<file path="config.mk">
export PLATFORM = asap7
export DESIGN_NAME = subneg_loader
export DESIGN_NICKNAME = d
export VERILOG_FILES = /design/src/rtl/subneg_pkg.sv /design/src/rtl/subneg_cksum.sv /design/src/rtl/subneg_loader.sv
export SDC_FILE = /design/constraint.sdc
export NUM_CORES = 1
export LEC_CHECK = 0
export BUFFER_PORTS_ARGS = -buffer_cell BUFx2_ASAP7_75t_R
export CAP_MARGIN = 20
export CORE_MARGIN = 1.5
export CORE_UTILIZATION = 60
export CORNER = TC
export CTS_BUF_LIST = BUFx2_ASAP7_75t_R BUFx4_ASAP7_75t_R BUFx8_ASAP7_75t_R
export DETAILED_ROUTE_END_ITERATION = 12
export PLACE_DENSITY = 0.89
export SLEW_MARGIN = 15
export SYNTH_ARGS = -nofsm -noshare
export SYNTH_HDL_FRONTEND = slang
export SYNTH_SLANG_ARGS = --single-unit
</file>
<file path="constraint.sdc">
# times in ps, capacitances in fF
create_clock -name clk -period 868 [get_ports clk]
set_clock_uncertainty 5 [all_clocks]
set_input_delay 43.4 -clock clk [delete_from_list [all_inputs] [get_ports clk]]
set_output_delay 43.4 -clock clk [all_outputs]
set_load 1 [all_outputs]
</file>
<file path="src/rtl/subneg_pkg.sv">
// subneg_pkg: shared loader state, field-index type and instruction width
package subneg_pkg;
  localparam int WORD_W = 8;
  localparam int INSTR_W = 3 * WORD_W;
  typedef enum logic [2:0] {
    ROM_LEN,
    ROM_FIELD,
    DATA_LEN,
    DATA_WORD,
    CHK,
    DONE,
    ERR
  } ld_state_e;
  typedef logic [1:0] fld_t;
endpackage

</file>
<file path="src/rtl/subneg_cksum.sv">
// subneg_cksum: WIDTH-bit wrapping accumulator with clear and add-enable
//   clk, rst (async active-low), clr_i, en_i, d_i -> sum_o (current total)
module subneg_cksum #(
  parameter int WIDTH = 8
) (
  input  logic             clk,
  input  logic             rst,
  input  logic             clr_i,
  input  logic             en_i,
  input  logic [WIDTH-1:0] d_i,
  output logic [WIDTH-1:0] sum_o
);
  logic [WIDTH-1:0] sum_q;
  assign sum_o = sum_q;
  always_ff @(posedge clk or negedge rst)
    if (!rst) sum_q <= '0;
    else if (clr_i) sum_q <= '0;
    else if (en_i) sum_q <= sum_q + d_i;
endmodule

</file>
<file path="src/rtl/subneg_loader.sv">
// subneg_loader: boot loader writing the subneg ROM and data memory from a word stream
//   stream in: in_valid/in_ready/in_data; start re-arms from DONE/ERR
//   ROM write: rom_we/rom_addr/rom_wdata ({A,B,C}); data write: mem_we/mem_addr/mem_wdata
//   status: core_hold, done, err (all registered)
module subneg_loader
  import subneg_pkg::*;
#(
  parameter int WIDTH      = WORD_W,
  parameter int ROM_DEPTH  = 64,
  parameter int DATA_DEPTH = 128
) (
  input  logic               clk,
  input  logic               rst,
  input  logic               in_valid,
  output logic               in_ready,
  input  logic [WIDTH-1:0]   in_data,
  input  logic               start,
  output logic               rom_we,
  output logic [WIDTH-1:0]   rom_addr,
  output logic [3*WIDTH-1:0] rom_wdata,
  output logic               mem_we,
  output logic [WIDTH-1:0]   mem_addr,
  output logic [WIDTH-1:0]   mem_wdata,
  output logic               core_hold,
  output logic               done,
  output logic               err
);
  ld_state_e state_q, state_d;
  fld_t fld_q, fld_d;
  logic [WIDTH-1:0] cnt_q, cnt_d, len_q, len_d, a_q, a_d, b_q, b_d, sum, sum_nx;
  logic [WIDTH-1:0] rom_addr_q, rom_addr_d, mem_addr_q, mem_addr_d, mem_wdata_q, mem_wdata_d;
  logic [3*WIDTH-1:0] rom_wdata_q, rom_wdata_d;
  logic rom_we_q, rom_we_d, mem_we_q, mem_we_d, hold_q, hold_d, done_q, done_d, err_q, err_d;
  logic acc, clr;
  assign in_ready = state_q != DONE && state_q != ERR;
  assign acc = in_valid && in_ready;
  assign sum_nx = sum + in_data;
  assign {rom_we, rom_addr, rom_wdata} = {rom_we_q, rom_addr_q, rom_wdata_q};
  assign {mem_we, mem_addr, mem_wdata} = {mem_we_q, mem_addr_q, mem_wdata_q};
  assign {core_hold, done, err} = {hold_q, done_q, err_q};
  subneg_cksum #(.WIDTH(WIDTH)) u_cksum (
    .clk(clk), .rst(rst), .clr_i(clr), .en_i(acc), .d_i(in_data), .sum_o(sum)
  );
  always_comb begin
    state_d = state_q;
    fld_d = fld_q;
    cnt_d = cnt_q;
    len_d = len_q;
    a_d = a_q;
    b_d = b_q;
    rom_we_d = 1'b0;
    rom_addr_d = rom_addr_q;
    rom_wdata_d = rom_wdata_q;
    mem_we_d = 1'b0;
    mem_addr_d = mem_addr_q;
    mem_wdata_d = mem_wdata_q;
    hold_d = hold_q;
    done_d = done_q;
    err_d = err_q;
    clr = 1'b0;
    case (state_q)
      ROM_LEN: if (acc) begin
        len_d = in_data;
        fld_d = '0;
        cnt_d = '0;
        err_d = 32'(in_data) > ROM_DEPTH;
        state_d = 32'(in_data) > ROM_DEPTH ? ERR : in_data == '0 ? DATA_LEN : ROM_FIELD;
      end
      ROM_FIELD: if (acc) begin
        a_d = fld_q == 2'd0 ? in_data : a_q;
        b_d = fld_q == 2'd1 ? in_data : b_q;
        fld_d = fld_q == 2'd2 ? 2'd0 : fld_q + 2'd1;
        if (fld_q == 2'd2) begin
          // A and B were captured earlier; C comes straight off the bus
          rom_we_d = 1'b1;
          rom_addr_d = cnt_q;
          rom_wdata_d = {a_q, b_q, in_data};
          cnt_d = cnt_q + 1'b1;
          state_d = cnt_q == len_q - 1'b1 ? DATA_LEN : ROM_FIELD;
        end
      end
      DATA_LEN: if (acc) begin
        len_d = in_data;
        cnt_d = '0;
        err_d = 32'(in_data) > DATA_DEPTH;
        state_d = 32'(in_data) > DATA_DEPTH ? ERR : in_data == '0 ? CHK : DATA_WORD;
      end
      DATA_WORD: if (acc) begin
        mem_we_d = 1'b1;
        mem_addr_d = cnt_q;
        mem_wdata_d = in_data;
        cnt_d = cnt_q + 1'b1;
        state_d = cnt_q == len_q - 1'b1 ? CHK : DATA_WORD;
      end
      CHK: if (acc) begin
        done_d = sum_nx == '0;
        err_d = sum_nx != '0;
        hold_d = sum_nx != '0;
        state_d = sum_nx == '0 ? DONE : ERR;
      end
      default: if (start) begin
        state_d = ROM_LEN;
        fld_d = '0;
        cnt_d = '0;
        len_d = '0;
        done_d = 1'b0;
        err_d = 1'b0;
        hold_d = 1'b1;
        clr = 1'b1;
      end
    endcase
  end
  always_ff @(posedge clk or negedge rst)
    if (!rst) begin
      state_q <= ROM_LEN;
      fld_q <= '0;
      cnt_q <= '0;
      len_q <= '0;
      a_q <= '0;
      b_q <= '0;
      rom_we_q <= 1'b0;
      rom_addr_q <= '0;
      rom_wdata_q <= '0;
      mem_we_q <= 1'b0;
      mem_addr_q <= '0;
      mem_wdata_q <= '0;
      hold_q <= 1'b1;
      done_q <= 1'b0;
      err_q <= 1'b0;
    end else begin
      state_q <= state_d;
      fld_q <= fld_d;
      cnt_q <= cnt_d;
      len_q <= len_d;
      a_q <= a_d;
      b_q <= b_d;
      rom_we_q <= rom_we_d;
      rom_addr_q <= rom_addr_d;
      rom_wdata_q <= rom_wdata_d;
      mem_we_q <= mem_we_d;
      mem_addr_q <= mem_addr_d;
      mem_wdata_q <= mem_wdata_d;
      hold_q <= hold_d;
      done_q <= done_d;
      err_q <= err_d;
    end
endmodule
</file>
# Word level (Yosys, flattened, before mapping)
# Index checks and enable logic that the tools add are counted.
# word_totals
register_bits,98
in_bits,12
out_inout_bits,54
# op_classes
n_addsub,4
order_cmp,2
n_eq_ne,16
mux,46
n_bitwise,5
n_reduce_logical,30
# op_table
cell,count
2-to-1 mux 8 bit,8
2-to-1 mux 3 bit,11
one-hot mux 8 bit (4 select lines),1
zero test 8 bit,2
one-hot mux 8 bit (2 select lines),1
one-hot mux 3 bit (5 select lines),1
AND reduction 3 bit,5
2-to-1 mux 2 bit,7
2-to-1 mux 1 bit,13
!= test 2 bit (second input constant),6
adder 8 x 1 -> 8 bit (second input constant),1
adder 8 bit,1
== test 8 bit,1
greater-than comparator 8 x 7 -> 1 bit (second input constant),1
greater-than comparator 8 bit (second input constant),1
nonzero test 4 bit,2
nonzero test 8 bit,1
subtractor 8 x 1 -> 8 bit (second input constant),1
AND reduction 7 bit,1
== test 3 x 2 -> 1 bit (second input constant),2
!= test 3 bit (second input constant),2
one-hot mux 2 bit (3 select lines),1
AND reduction 6 bit,1
nonzero test 2 bit,3
other kinds (21),29

# Depth between registers and ports, before layout
# Gate-level depths: netlist of the first run.
# logic_depth
ltp_word,6
mapped_depth,12

# Hierarchy
# Synthesis of the first run repeated with hierarchy kept, for this count alone.
# unflattened
cells_unflattened,593
area_unflattened_um2,81.954
# by_module_without_submodules
mod,instances,cells_each,area_per_inst_um2,seq_area_each_um2
subneg_loader,1,512,71.573,34.117
subneg_cksum,1,81,10.381,3.033

# Worst setup path before layout of the first run
# OpenSTA, ideal clock, no wires.
# synth_path
path_kind,reg2reg
from,"register u_cksum.sum_q[0], in the netlist u_cksum.sum_o[0]"
to,"register done_q, in the netlist done"
setup_time_ps,26.9
arrival_time_ps,364.8
required_ps,836.1
path_slack_ps,471.3
path_stages_with_launch,12
synth_period_minus_slack_ps,396.7
path_cell_list,DFFASRHQNx1 INVx1 AND2x2 FAx1 MAJx2 MAJx2 XNOR2x2 XNOR2x2 NAND3x1 OR2x2 OR5x1 OAI21x1
# synth_between
elab_chain_len,4
# synth_rtl
element,line,source
"start, declared",subneg_cksum.sv:13,logic [WIDTH-1:0] sum_q;
"start signal, assigned",subneg_cksum.sv:18,else if (en_i) sum_q <= sum_q + d_i;
adder 8 bit,subneg_loader.sv:37,assign sum_nx = sum + in_data;
zero test 8 bit,subneg_loader.sv:96,done_d = sum_nx == '0;
2-to-1 mux 1 bit,subneg_loader.sv:95,CHK: if (acc) begin
one-hot mux 1 bit (2 select lines),subneg_loader.sv:61,case (state_q)
"end signal, assigned",subneg_loader.sv:144,done_q <= done_d;
"end, declared",subneg_loader.sv:33,"logic rom_we_q, rom_we_d, mem_we_q, mem_we_d, hold_q, hold_d, done_q, done_d, err_q, err_d;"
# No other way between the ends. The select of a mux whose other input is x is not followed.
# A chain may end at the register's enable or synchronous reset.

# Worst setup path after layout of the first run
# layout_path
from,register state_q[0]
to,"register rom_addr_q[7], in the netlist rom_addr[7]"
# layout_between
elab_chain_len,4
# layout_rtl
element,line,source
"start, declared",subneg_loader.sv:28,"ld_state_e state_q, state_d;"
"start signal, assigned",subneg_loader.sv:131,state_q <= state_d;
!= test 3 bit,subneg_loader.sv:35,assign in_ready = state_q != DONE && state_q != ERR;
logical AND 1 bit,subneg_loader.sv:35,
logical AND 1 bit,subneg_loader.sv:36,assign acc = in_valid && in_ready;
AND reduction 3 bit (no source line) *,n/a,
"end signal, assigned",subneg_loader.sv:138,rom_addr_q <= rom_addr_d;
"end, declared",subneg_loader.sv:31,"logic [WIDTH-1:0] rom_addr_q, rom_addr_d, mem_addr_q, mem_addr_d, mem_wdata_q, mem_wdata_d;"
# Every way passes the cells marked *; elsewhere a longest branch is shown, timed or not.

==> impl_metrics.json, run 1 <==
{
  "status": "completed",
  "insertion_delay_ps": 67,
  "synth-main-ff-cell": "DFFASRHQNx1",
  "cp-start-kind": "flop",
  "crit_fanout": 47,
  "cpLargestDelayFamily": "compound AO/OA/AOI/OAI gates",
  "syn_area_sq_um": 76.9,
  "start_util_pct": 61.5,
  "slowest_delay_ps": 125,
  "die_y_microns": 14.3,
  "required_ps": 911,
  "utilization_pct": 70.3,
  "cts_buffers": 9,
  "place_congestion": 0.536,
  "syn_to_final_growth_pct": 14.2,
  "finalPower_uw": 685,
  "drcViolationCount": 0,
  "cts_max_level": 3,
  "post_synth_num_cell_types": 39,
  "routedWlPerCell_microns": 1.85,
  "final_nets": 707,
  "cp.arrival_ps": 647,
  "whs_ps": 5.14,
  "viasPerCell": 6.74,
  "max_slew.worst_pin.slew_ps": 212,
  "yosysSeqAreaShare_pct": 48.3,
  "postCtsSetupRepairBufs": 0,
  "fin_ws_ps": 264,
  "die_w_microns": 14.3,
  "place_ws_ps": 276,
  "postPlaceCellArea_sq_um": 85.9,
  "fin_tns_setup_ps": 0,
  "wl_m3_microns": 751,
  "drive_gt1_share_pct": 29.5,
  "min_path_type": "primary input to asynchronous set/reset pin",
  "grt_usage_pct": 8.57,
  "drt-total-wl_microns": 1440,
  "maxCapViolations": 0,
  "coreArea_sq_um": 125,
  "postLayoutCellArea_sq_um": 87.8,
  "yosysWarnings": 1,
  "worst_setup_path_end_kind": "flop",
  "vias": 5261,
  "grt_pass1_wl_microns": 2340,
  "numPlacedInstances": 761,
  "period_share_pct": 69.5,
  "cts_sinks": 98,
  "antenna_cells": 0,
  "drt-initial-drc-count": 197,
  "path_cells": "INVx2, OA211x2, OAI21x1, OA21x2, INVx2, OR4x1, INVx2, OA21x2",
  "cts_tree": "built",
  "relSlewSlack_pct": 33.9,
  "cp_slowest_cell": "DFFASRHQNx1",
  "path_common_cell": "INVx2",
  "synthCells": 546,
  "ant_nets": 0,
  "root_buffer": "BUFx4",
  "path_clk_slew_ps": 28,
  "async_reset_ff_share_pct": 100,
  "ir_drop_mv": 4.38,
  "wl_m2_microns": 481,
  "route.m4.wl_microns": 166,
  "die-area_sq_um": 205,
  "ys_seq_elements": 98,
  "finalSetupViolCount": 0,
  "ios": 66,
  "hold_violations": 0,
  "dpl.hpwl_microns": 1040,
  "synth.avg_cell_area_sq_um": 0.141,
  "p_leak_nw": 56.5,
  "cp.buffers_inverters": 3,
  "grt_overflow": 0,
  "rows": 41,
  "fmax_mhz": 1660,
  "place.port_buffers": 65,
  "grt_pass1_vias": 4884,
  "drt-pass1-iter-count": 4,
  "cts_buffer_depth": 2,
  "final_cells": 781,
  "grt_max_degree": 73,
  "fin_crit_ps": 604,
  "rsz0062_at_grt": "no",
  "p_per_area_nw_per_um2": 7800,
  "slew_violations": 0,
  "timing_worst_setup_path_type": "flop to flop"
}
synth_stat cells, types with 3 or more instances:
cell type | instances | area share (%)
AND2x2 | 19 | 2.2
AND3x1 | 26 | 3.0
AND4x1 | 10 | 1.3
AO21x1 | 50 | 5.7
AO32x1 | 5 | 0.76
BUFx2 | 23 | 2.2
BUFx3 | 4 | 0.46
BUFx6f | 3 | 0.57
DFFASRHQNx1 | 98 | 48
INVx1 | 91 | 5.2
MAJx2 | 6 | 1.0
NAND2x1 | 53 | 6.0
NOR2x1 | 17 | 1.9
OA211x2 | 6 | 0.91
OA21x2 | 49 | 6.5
OAI21x1 | 12 | 1.8
OAI22x1 | 3 | 0.57
OR2x2 | 11 | 1.3
OR3x1 | 12 | 1.4
OR4x1 | 5 | 0.66
XNOR2x2 | 14 | 2.9
XOR2x2 | 7 | 1.5
worst paths after layout:
check	start	to	slack, ps	cells past startpoint
worst max-delay path	state_q[0]	rom_addr[7]	264	8
worst min-delay path	rst	core_hold	5	4
max in group asynchronous	rst	a_q[5]	735	5
min in group clk	in_data[4]	rom_wdata[4]	7	2
worst min register to register	done	done	51	1
worst max register to register	state_q[0]	rom_addr[7]	264	8
cell usage in the layout (no fill, tap or decap), types with 2 or more instances in the layout:
cell and n:
AND2x2 19, AND3x1 26, AND4x1 10, AND5x1 2, AO21x1 50, AO22x1 2
AO32x1 5, BUFx2 68, BUFx3 2, BUFx4 9, DFFASRHQNx1 98, INVx1 90
INVx2 3, INVx3 3, INVx4 2, INVx5 2, MAJx2 6, NAND2x1 53
NOR2x1 17, OA211x2 6, OA21x2 49, OAI21x1 12, OAI22x1 3, OR2x2 11
OR3x1 12, OR4x1 5, OR5x1 2, TIEHIx1 98, XNOR2x1 2, XNOR2x2 14
XOR2x2 7
timing repair:
action	CTS	global route
hold buffers	4	0
gates resized for setup	0	0
endpoints found under the hold margin	26	0
cell families (layout without fill, tap and decap cells):
logic type | Yosys count | after routing | share of synthesized area [%]
flip-flops | 98 | 98 | 48.3
AO/OA/AOI/OAI | 133 | 133 | 17.9
XOR/XNOR | 23 | 23 | 4.84
other | 1 | 98 | 0.0569
buffers and inverters | 124 | 180 | 8.67
AND/OR/NAND/NOR | 160 | 160 | 18.9
adder cells (fa/ha/maj) | 7 | 7 | 1.29
final cells by class:
cell class / count / area (sq um)
well taps: 82 / 2.39
fillers: 589 / 37.2
flip-flops and latches: 98 / 37.1
inverters: 94 / 4.21
clock inverters: 6 / 0.496
clock buffers: 10 / 1.09
multi-input cells: 323 / 33.0
tie cells: 98 / 4.29
repair buffers: 70 / 5.13
metal layers:
metal  global-route usage (%)  share of wire, %
M7                          0                 0
M6                          0                 0
M5                       2.52               2.9
M4                       1.88                12
M3                       18.3                52
M2                       19.0                33
where the power goes:
group          total, mW  internal, mW  switching (mW)
logic              0.349         0.186           0.163
clock network     0.0721        0.0259          0.0462
registers          0.264         0.212          0.0515
total              0.685         0.424           0.261
worst reg2reg max path, stage delays in order, from the launching register on:
cell and delay, ps:
DFFASRHQNx1 125, INVx2 34, OA211x2 49, OAI21x1 35
OA21x2 37, INVx2 12, OR4x1 98, INVx2 126
OA21x2 66
state kept, by name (all words and copies together) (netlist names):
name           flops
rom_wdata         24
a_q                8
b_q                8
cnt_q              8
len_q              8
mem_addr           8
mem_wdata          8
rom_addr           8
u_cksum.sum_o      8
state_q            3
fld_q              2
core_hold          1
done               1
err                1
mem_we             1
rom_we             1
(Power assumes the default switching activity.)
==> inputs of run 2 (changes only) <==
--- a/config.mk
+++ b/config.mk
@@ -5,14 +5,15 @@
 export SDC_FILE = /design/constraint.sdc
 export NUM_CORES = 1
 export LEC_CHECK = 0
+export ABC_AREA = 1
 export BUFFER_PORTS_ARGS = -buffer_cell BUFx2_ASAP7_75t_R
 export CAP_MARGIN = 20
 export CORE_MARGIN = 1.5
-export CORE_UTILIZATION = 60
+export CORE_UTILIZATION = 55
 export CORNER = TC
 export CTS_BUF_LIST = BUFx2_ASAP7_75t_R BUFx4_ASAP7_75t_R BUFx8_ASAP7_75t_R
 export DETAILED_ROUTE_END_ITERATION = 12
-export PLACE_DENSITY = 0.89
+export PLACE_DENSITY = 0.86
 export SLEW_MARGIN = 15
 export SYNTH_ARGS = -nofsm -noshare
 export SYNTH_HDL_FRONTEND = slang
==> constraint.sdc (replaced) <==
# times in ps, capacitances in fF
create_clock -name clk -period 550 [get_ports clk]
set_clock_uncertainty 5 [all_clocks]
set_input_delay 27.5 -clock clk [delete_from_list [all_inputs] [get_ports clk]]
set_output_delay 27.5 -clock clk [all_outputs]
set_load 1 [all_outputs]
==> impl_metrics.json, run 2 <==
{
  "status": "finished, violations left",
  "failed_checks": "hold timing",
  "grt_pass1_wl_microns": 2460,
  "r2r-start": "state_q[0]",
  "finalPower_mw": 1.08,
  "drcViolationCount": 0,
  "root_buffer": "BUFx4",
  "fin_crit_ps": 364,
  "yosys.area_share.adder_pct": 0.408,
  "place_congestion": 0.571,
  "cts_max_level": 3,
  "reg2regPathDepth": 6,
  "cp.buffers_inverters": 2,
  "netlist_top_cells_count": "121 x INVx1, 98 x DFFASRHQNx1, 88 x NOR2x1",
  "fmax_mhz": 2750,
  "rows": 44,
  "die-area_sq_um": 232,
  "postLayoutCellArea_sq_um": 93.6,
  "p_per_area_nw_per_um2": 11600,
  "start_util_pct": 56.6,
  "die_y_microns": 15.2,
  "syn_area_sq_um": 82.1,
  "yosysSeqAreaShare_pct": 45.2,
  "final_cell_mix": "121 x INVx1, 98 x DFFASRHQNx1, 98 x TIEHIx1, 88 x NOR2x1, 75 x BUFx2",
  "ys_seq_elements": 98,
  "crit_fanout": 65,
  "grt_overflow": 0,
  "p_int_uw": 626,
  "p_leak_nw": 62.6,
  "fin_ws_ps": 186,
  "cts_buffers": 9,
  "cp_slowest_cell": "DFFASRHQNx1",
  "timing_worst_setup_path_type": "flop to flop",
  "synthCells": 611,
  "ios": 66,
  "synth_most_common_cell": "INVx1",
  "die_w_microns": 15.2,
  "drt-initial-drc-count": 117,
  "synth_comb_area_leader": "simple AND/OR/NAND/NOR gates",
  "async_reset_ff_share_pct": 100,
  "yosysTopAreaCell": "DFFASRHQNx1",
  "coreArea_sq_um": 145,
  "fin_tns_setup_ps": 0,
  "cts_buffer_depth": 2,
  "yosys.area_share.simple_pct": 22.2,
  "clkPwrFrac_pct": 10.3,
  "whs_ps": -2.31,
  "antenna_cells": 0,
  "synth-main-ff-cell": "DFFASRHQNx1",
  "max_slew.worst_pin.slew_ps": 263,
  "cts_sinks": 98,
  "min_path_type": "primary input to asynchronous set/reset pin",
  "seq_power_share_pct": 37.0,
  "slew_violations": 0,
  "synth_compound_area_share_pct": 17.2,
  "power_frac_comb_pct": 52.7,
  "cpLargestDelayFamily": "buffers and inverters",
  "synth_top_area_share_pct": 45.2,
  "yosys.area_share.xor_xnor_pct": 4.51,
  "synth.avg_cell_area_sq_um": 0.134,
  "syn_to_final_growth_pct": 14.0,
  "power.switching_uw": 457,
  "worst_setup_path_end_kind": "flop",
  "slowest_delay_ps": 94,
  "maxCapViolations": 0,
  "synth_area_leaders": "DFFASRHQNx1 45%, NOR2x1 9.4%, AO21x1 7.9%, INVx1 6.4%, NAND2x1 3.7%",
  "ir_drop_mv": 2.44,
  "insertion_delay_ps": 68,
  "postCtsSetupRepairBufs": 0,
  "path_cells": "INVx2, AND3x2, AND4x1, BUFx3, NOR2x1, AO21x1",
  "dpl.hpwl_microns": 1130,
  "post_synth_num_cell_types": 36,
  "yosysWarnings": 1,
  "period_share_pct": 66.2,
  "netSwitchingFraction_pct": 42.2,
  "required_ps": 608,
  "postPlaceCellArea_sq_um": 91.2,
  "drive_gt1_share_pct": 20.9,
  "grt_max_degree": 74,
  "grt_pass1_vias": 5123,
  "largest_reg_flops": 24,
  "final_common_cell": "INVx1",
  "cp-start-kind": "flop",
  "rsz0062_at_grt": "no",
  "cp.arrival_ps": 422,
  "ant_nets": 0,
  "final_nets": 782,
  "finalSetupViolCount": 0,
  "drt-pass1-iter-count": 4,
  "grt_usage_pct": 8.18,
  "viasPerCell": 6.40,
  "path_clk_slew_ps": 29,
  "hold_violations": 2,
  "r2r_slack_ps": 186,
  "vias": 5520,
  "relSlewSlack_pct": 17.9,
  "drt-total-wl_microns": 1510,
  "place_ws_ps": 205,
  "r2r_end": "rom_addr[5]",
  "routedWlPerCell_microns": 1.76,
  "place.port_buffers": 65,
  "cts_tree": "built"
}
==> run 2: cells by family (layout without fill, tap and decap cells) <==
| logic type | Yosys count | count (layout) |
|---|---|---|
| adders and majority gates | 2 | 2 |
| other | 1 | 98 |
| xor gates and xnor gates | 23 | 23 |
| DFF | 98 | 98 |
| and+or+nand+nor | 191 | 191 |
| AOI/OAI and AO/OA | 140 | 140 |
| buffers and inverters | 156 | 222 |
==> run 2: how the worst max path moves through the flow <==
stage	from	endpoint	slack (ps)	cells after the start
floorplan	u_cksum.sum_o[0]	err	233	12
global placement	state_q[0]	rom_wdata[12]	211	5
detailed placement	state_q[0]	rom_addr[1]	205	6
CTS	state_q[0]	rom_wdata[2]	199	6
global route	state_q[0]	rom_wdata[4]	175	6
finish	state_q[0]	rom_addr[5]	186	6
==> run 2: power groups by stage <==
stage	sequential, mW	clock, mW	combinational (mW)
2_1_floorplan	0.386	0	0.489
3_3_place_gp	0.405	0	0.557
3_5_place_dp	0.407	0	0.567
4_1_cts	0.401	0.113	0.571
5_1_grt	0.407	0.119	0.600
6_report	0.401	0.112	0.570
==> run 2: what timing repair did <==
item | CTS | global route
endpoints found under the hold margin | 38 | 0
gates resized for setup | 0 | 0
setup endpoints to repair | 0 | 0
hold buffers | 9 | 0
==> run 2: cell type report <==
type	instances	area, sq um
tie	98	4.29
clock buffer	11	1.06
timing repair buffer	77	5.67
clock inverter	5	0.671
tap	88	2.57
fill	727	51.4
sequential	98	37.1
multi-input combinational	356	36.4
inverter	129	5.79
==> run 2: per-stage QoR <==
step | util (%) | hold slack (ps) | cells
2_1_floorplan | - | -4.17 | 708
3_3_place_gp | 62.9 | 64.9 | 837
4_1_cts | 64.6 | 3.83 | 862
6_report | 64.6 | -2.31 | 862
3_5_place_dp | 62.9 | 64.8 | 837
5_1_grt | 64.6 | 4.73 | 862
==> run 2: layer usage <==
metal	GRT usage [%]	wire, microns	vias to the layer above
M7	0	0	-
M6	0	0	0
M5	2.36	43	0
M4	2.41	180	45
M3	16.6	757	358
M2	18.5	531	3016
M1	-	-	2101
==> inputs of run 3 (changes only) <==
==> constraint.sdc (replaced) <==
# times in ps, capacitances in fF
create_clock -name clk -period 310 [get_ports clk]
set_clock_uncertainty 5 [all_clocks]
set_input_delay 15.5 -clock clk [delete_from_list [all_inputs] [get_ports clk]]
set_output_delay 15.5 -clock clk [all_outputs]
set_load 1 [all_outputs]
==> impl_metrics.json, run 3 (synthesis gave the netlist of run 2 again) <==
{
  "status": "finished, violations left",
  "failed_checks": "setup timing",
  "seqCellArea_sq_um": 37.1,
  "path_cells": "INVx2, NAND2x1, INVx1, FAx1, INVx1, OAI21x1, OAI21x1, XOR2x2, NOR2x2, NAND3x2, OAI21x1, AOI21x1",
  "power_frac_comb_pct": 54.1,
  "ir_drop_mv": 5.03,
  "postLayoutCellArea_sq_um": 96.5,
  "cp_slowest_cell": "DFFASRHQNx1",
  "cpLargestDelayFamily": "compound AO/OA/AOI/OAI gates",
  "grt_overflow": 0,
  "die_y_microns": 15.2,
  "p_int_mw": 1.15,
  "place.port_buffers": 65,
  "vias": 5723,
  "ant_nets": 0,
  "cp.buffers_inverters": 3,
  "die_w_microns": 15.2,
  "netSwitchingFraction_pct": 41.8,
  "maxCapViolations": 0,
  "slew_violations": 0,
  "hold_violations": 0,
  "grt_usage_pct": 8.58,
  "root_buffer": "BUFx4",
  "p_leak_nw": 67.0,
  "cts_buffer_depth": 2,
  "fin_ws_ps": -9.19,
  "p_per_area_nw_per_um2": 20500,
  "cp.arrival_ps": 363,
  "max_slew.worst_pin.slew_ps": 155,
  "place_congestion": 0.568,
  "timing_worst_setup_path_type": "flop to flop",
  "cts_tree": "built",
  "postPlaceCellArea_sq_um": 92.7,
  "rsz0062_at_grt": "yes",
  "antenna_cells": 0,
  "seq_power_share_pct": 35.4,
  "clkPwrFrac_pct": 10.5,
  "rows": 44,
  "path_common_cell": "OAI21x1",
  "final_cell_mix": "120 x INVx1, 98 x DFFASRHQNx1, 98 x TIEHIx1, 88 x BUFx2, 87 x NOR2x1",
  "drcViolationCount": 0,
  "power.switching_uw": 825,
  "cts_sinks": 98,
  "relSlewSlack_pct": 51.5,
  "coreArea_sq_um": 145,
  "largest_reg_flops": 24,
  "grt_pass1_wl_microns": 2590,
  "insertion_delay_ps": 67,
  "required_ps": 354,
  "start_util_pct": 56.6,
  "cp-start-kind": "flop",
  "routedWlPerCell_microns": 1.76,
  "fmax_mhz": 3130,
  "min_path_type": "primary input to flop",
  "fin_crit_ps": 319,
  "path_clk_slew_ps": 29,
  "grt_max_degree": 67,
  "cts_max_level": 3,
  "dpl.hpwl_microns": 1190,
  "grt_pass1_vias": 5315,
  "viasPerCell": 6.39,
  "worst_setup_path_end_kind": "flop",
  "drt-pass1-iter-count": 4,
  "drive_gt1_share_pct": 24.4,
  "final_common_cell": "INVx1",
  "drt-total-wl_microns": 1580,
  "period_share_pct": 103,
  "crit_fanout": 3,
  "multi_input_area_sq_um": 36.5,
  "fillers": 722,
  "die-area_sq_um": 232,
  "final_nets": 815,
  "drt-initial-drc-count": 173,
  "cts_buffers": 9,
  "finalSetupViolCount": 5,
  "syn_to_final_growth_pct": 17.5,
  "ios": 66,
  "finalPower_mw": 1.98,
  "slowest_delay_ps": 67
}
-- run 3: changes by cell type in the layout (fill, tap and decap cells not counted), sizes merged --
cell     before  now
BUF          88  121
CKINVDC       1    0
INV         133  134
-- run 3: metal layers --
metal	global-route usage, %	vias up	wire length, microns
M1	-	2166	-
M5	2.43	0	38
M2	20.4	3113	559
M4	1.61	43	179
M7	0	-	0
M6	0	0	0
M3	17.4	401	798
-- run 3: tightest hold or removal path, delay by kind of cell --
family,cells,cell delay (ps)
simple gates,1,20
compound gates,1,17
buf+inv,2,41
-- run 3: area by class of cell --
cell class,count,share of cell area (%)
tie cells,98,4.44
clock inverters,5,0.484
multi-input cells,356,37.8
well taps,88,2.66
clock buffers,11,1.21
flip-flops and latches,98,38.5
repair buffers,110,8.90
inverters,129,6.01
-- run 3: power by group through the flow --
stage / combinational, mW / sequential, mW / clock [mW]
final: 1.07 / 0.699 / 0.207
after global placement: 1.03 / 0.707 / 0
after global routing: 1.13 / 0.709 / 0.220
after floorplan: 0.869 / 0.685 / 0
after CTS: 1.06 / 0.699 / 0.209
after detailed placement: 1.05 / 0.711 / 0
-- run 3: final timing paths --
path	end	slack (ps)	from	depth (start not counted)
max in group asynchronous	core_hold	186	rst	6
min	len_q[2]	6	in_data[2]	4
max reg2reg	err	-9	u_cksum.sum_o[0]	12
min reg2reg	b_q[6]	63	b_q[6]	2
max	err	-9	u_cksum.sum_o[0]	12
min in group asynchronous	cnt_q[5]	13	rst	6
-- run 3: through the flow --
step           TNS (ps)  worst slack (ps)  std cells  hold slack (ps)  util, %
2_1_floorplan    -0.122            -0.122        708            -16.2        -
3_3_place_gp          0            0.0638        851             27.8     64.0
3_5_place_dp      -33.0             -9.60        851             27.3     64.0
4_1_cts           -31.9             -9.38        891             3.86     66.3
5_1_grt            -115             -25.5        895             2.31     66.5
6_report          -33.0             -9.19        895             5.68     66.5
-- run 3: repair_timing --
item	in CTS	in global routing
hold buffers	22	1
endpoints found under the setup margin	5	21
setup buffers	2	3
endpoints found under the hold margin	70	2
gates resized for setup	0	0
pin swaps	3	1
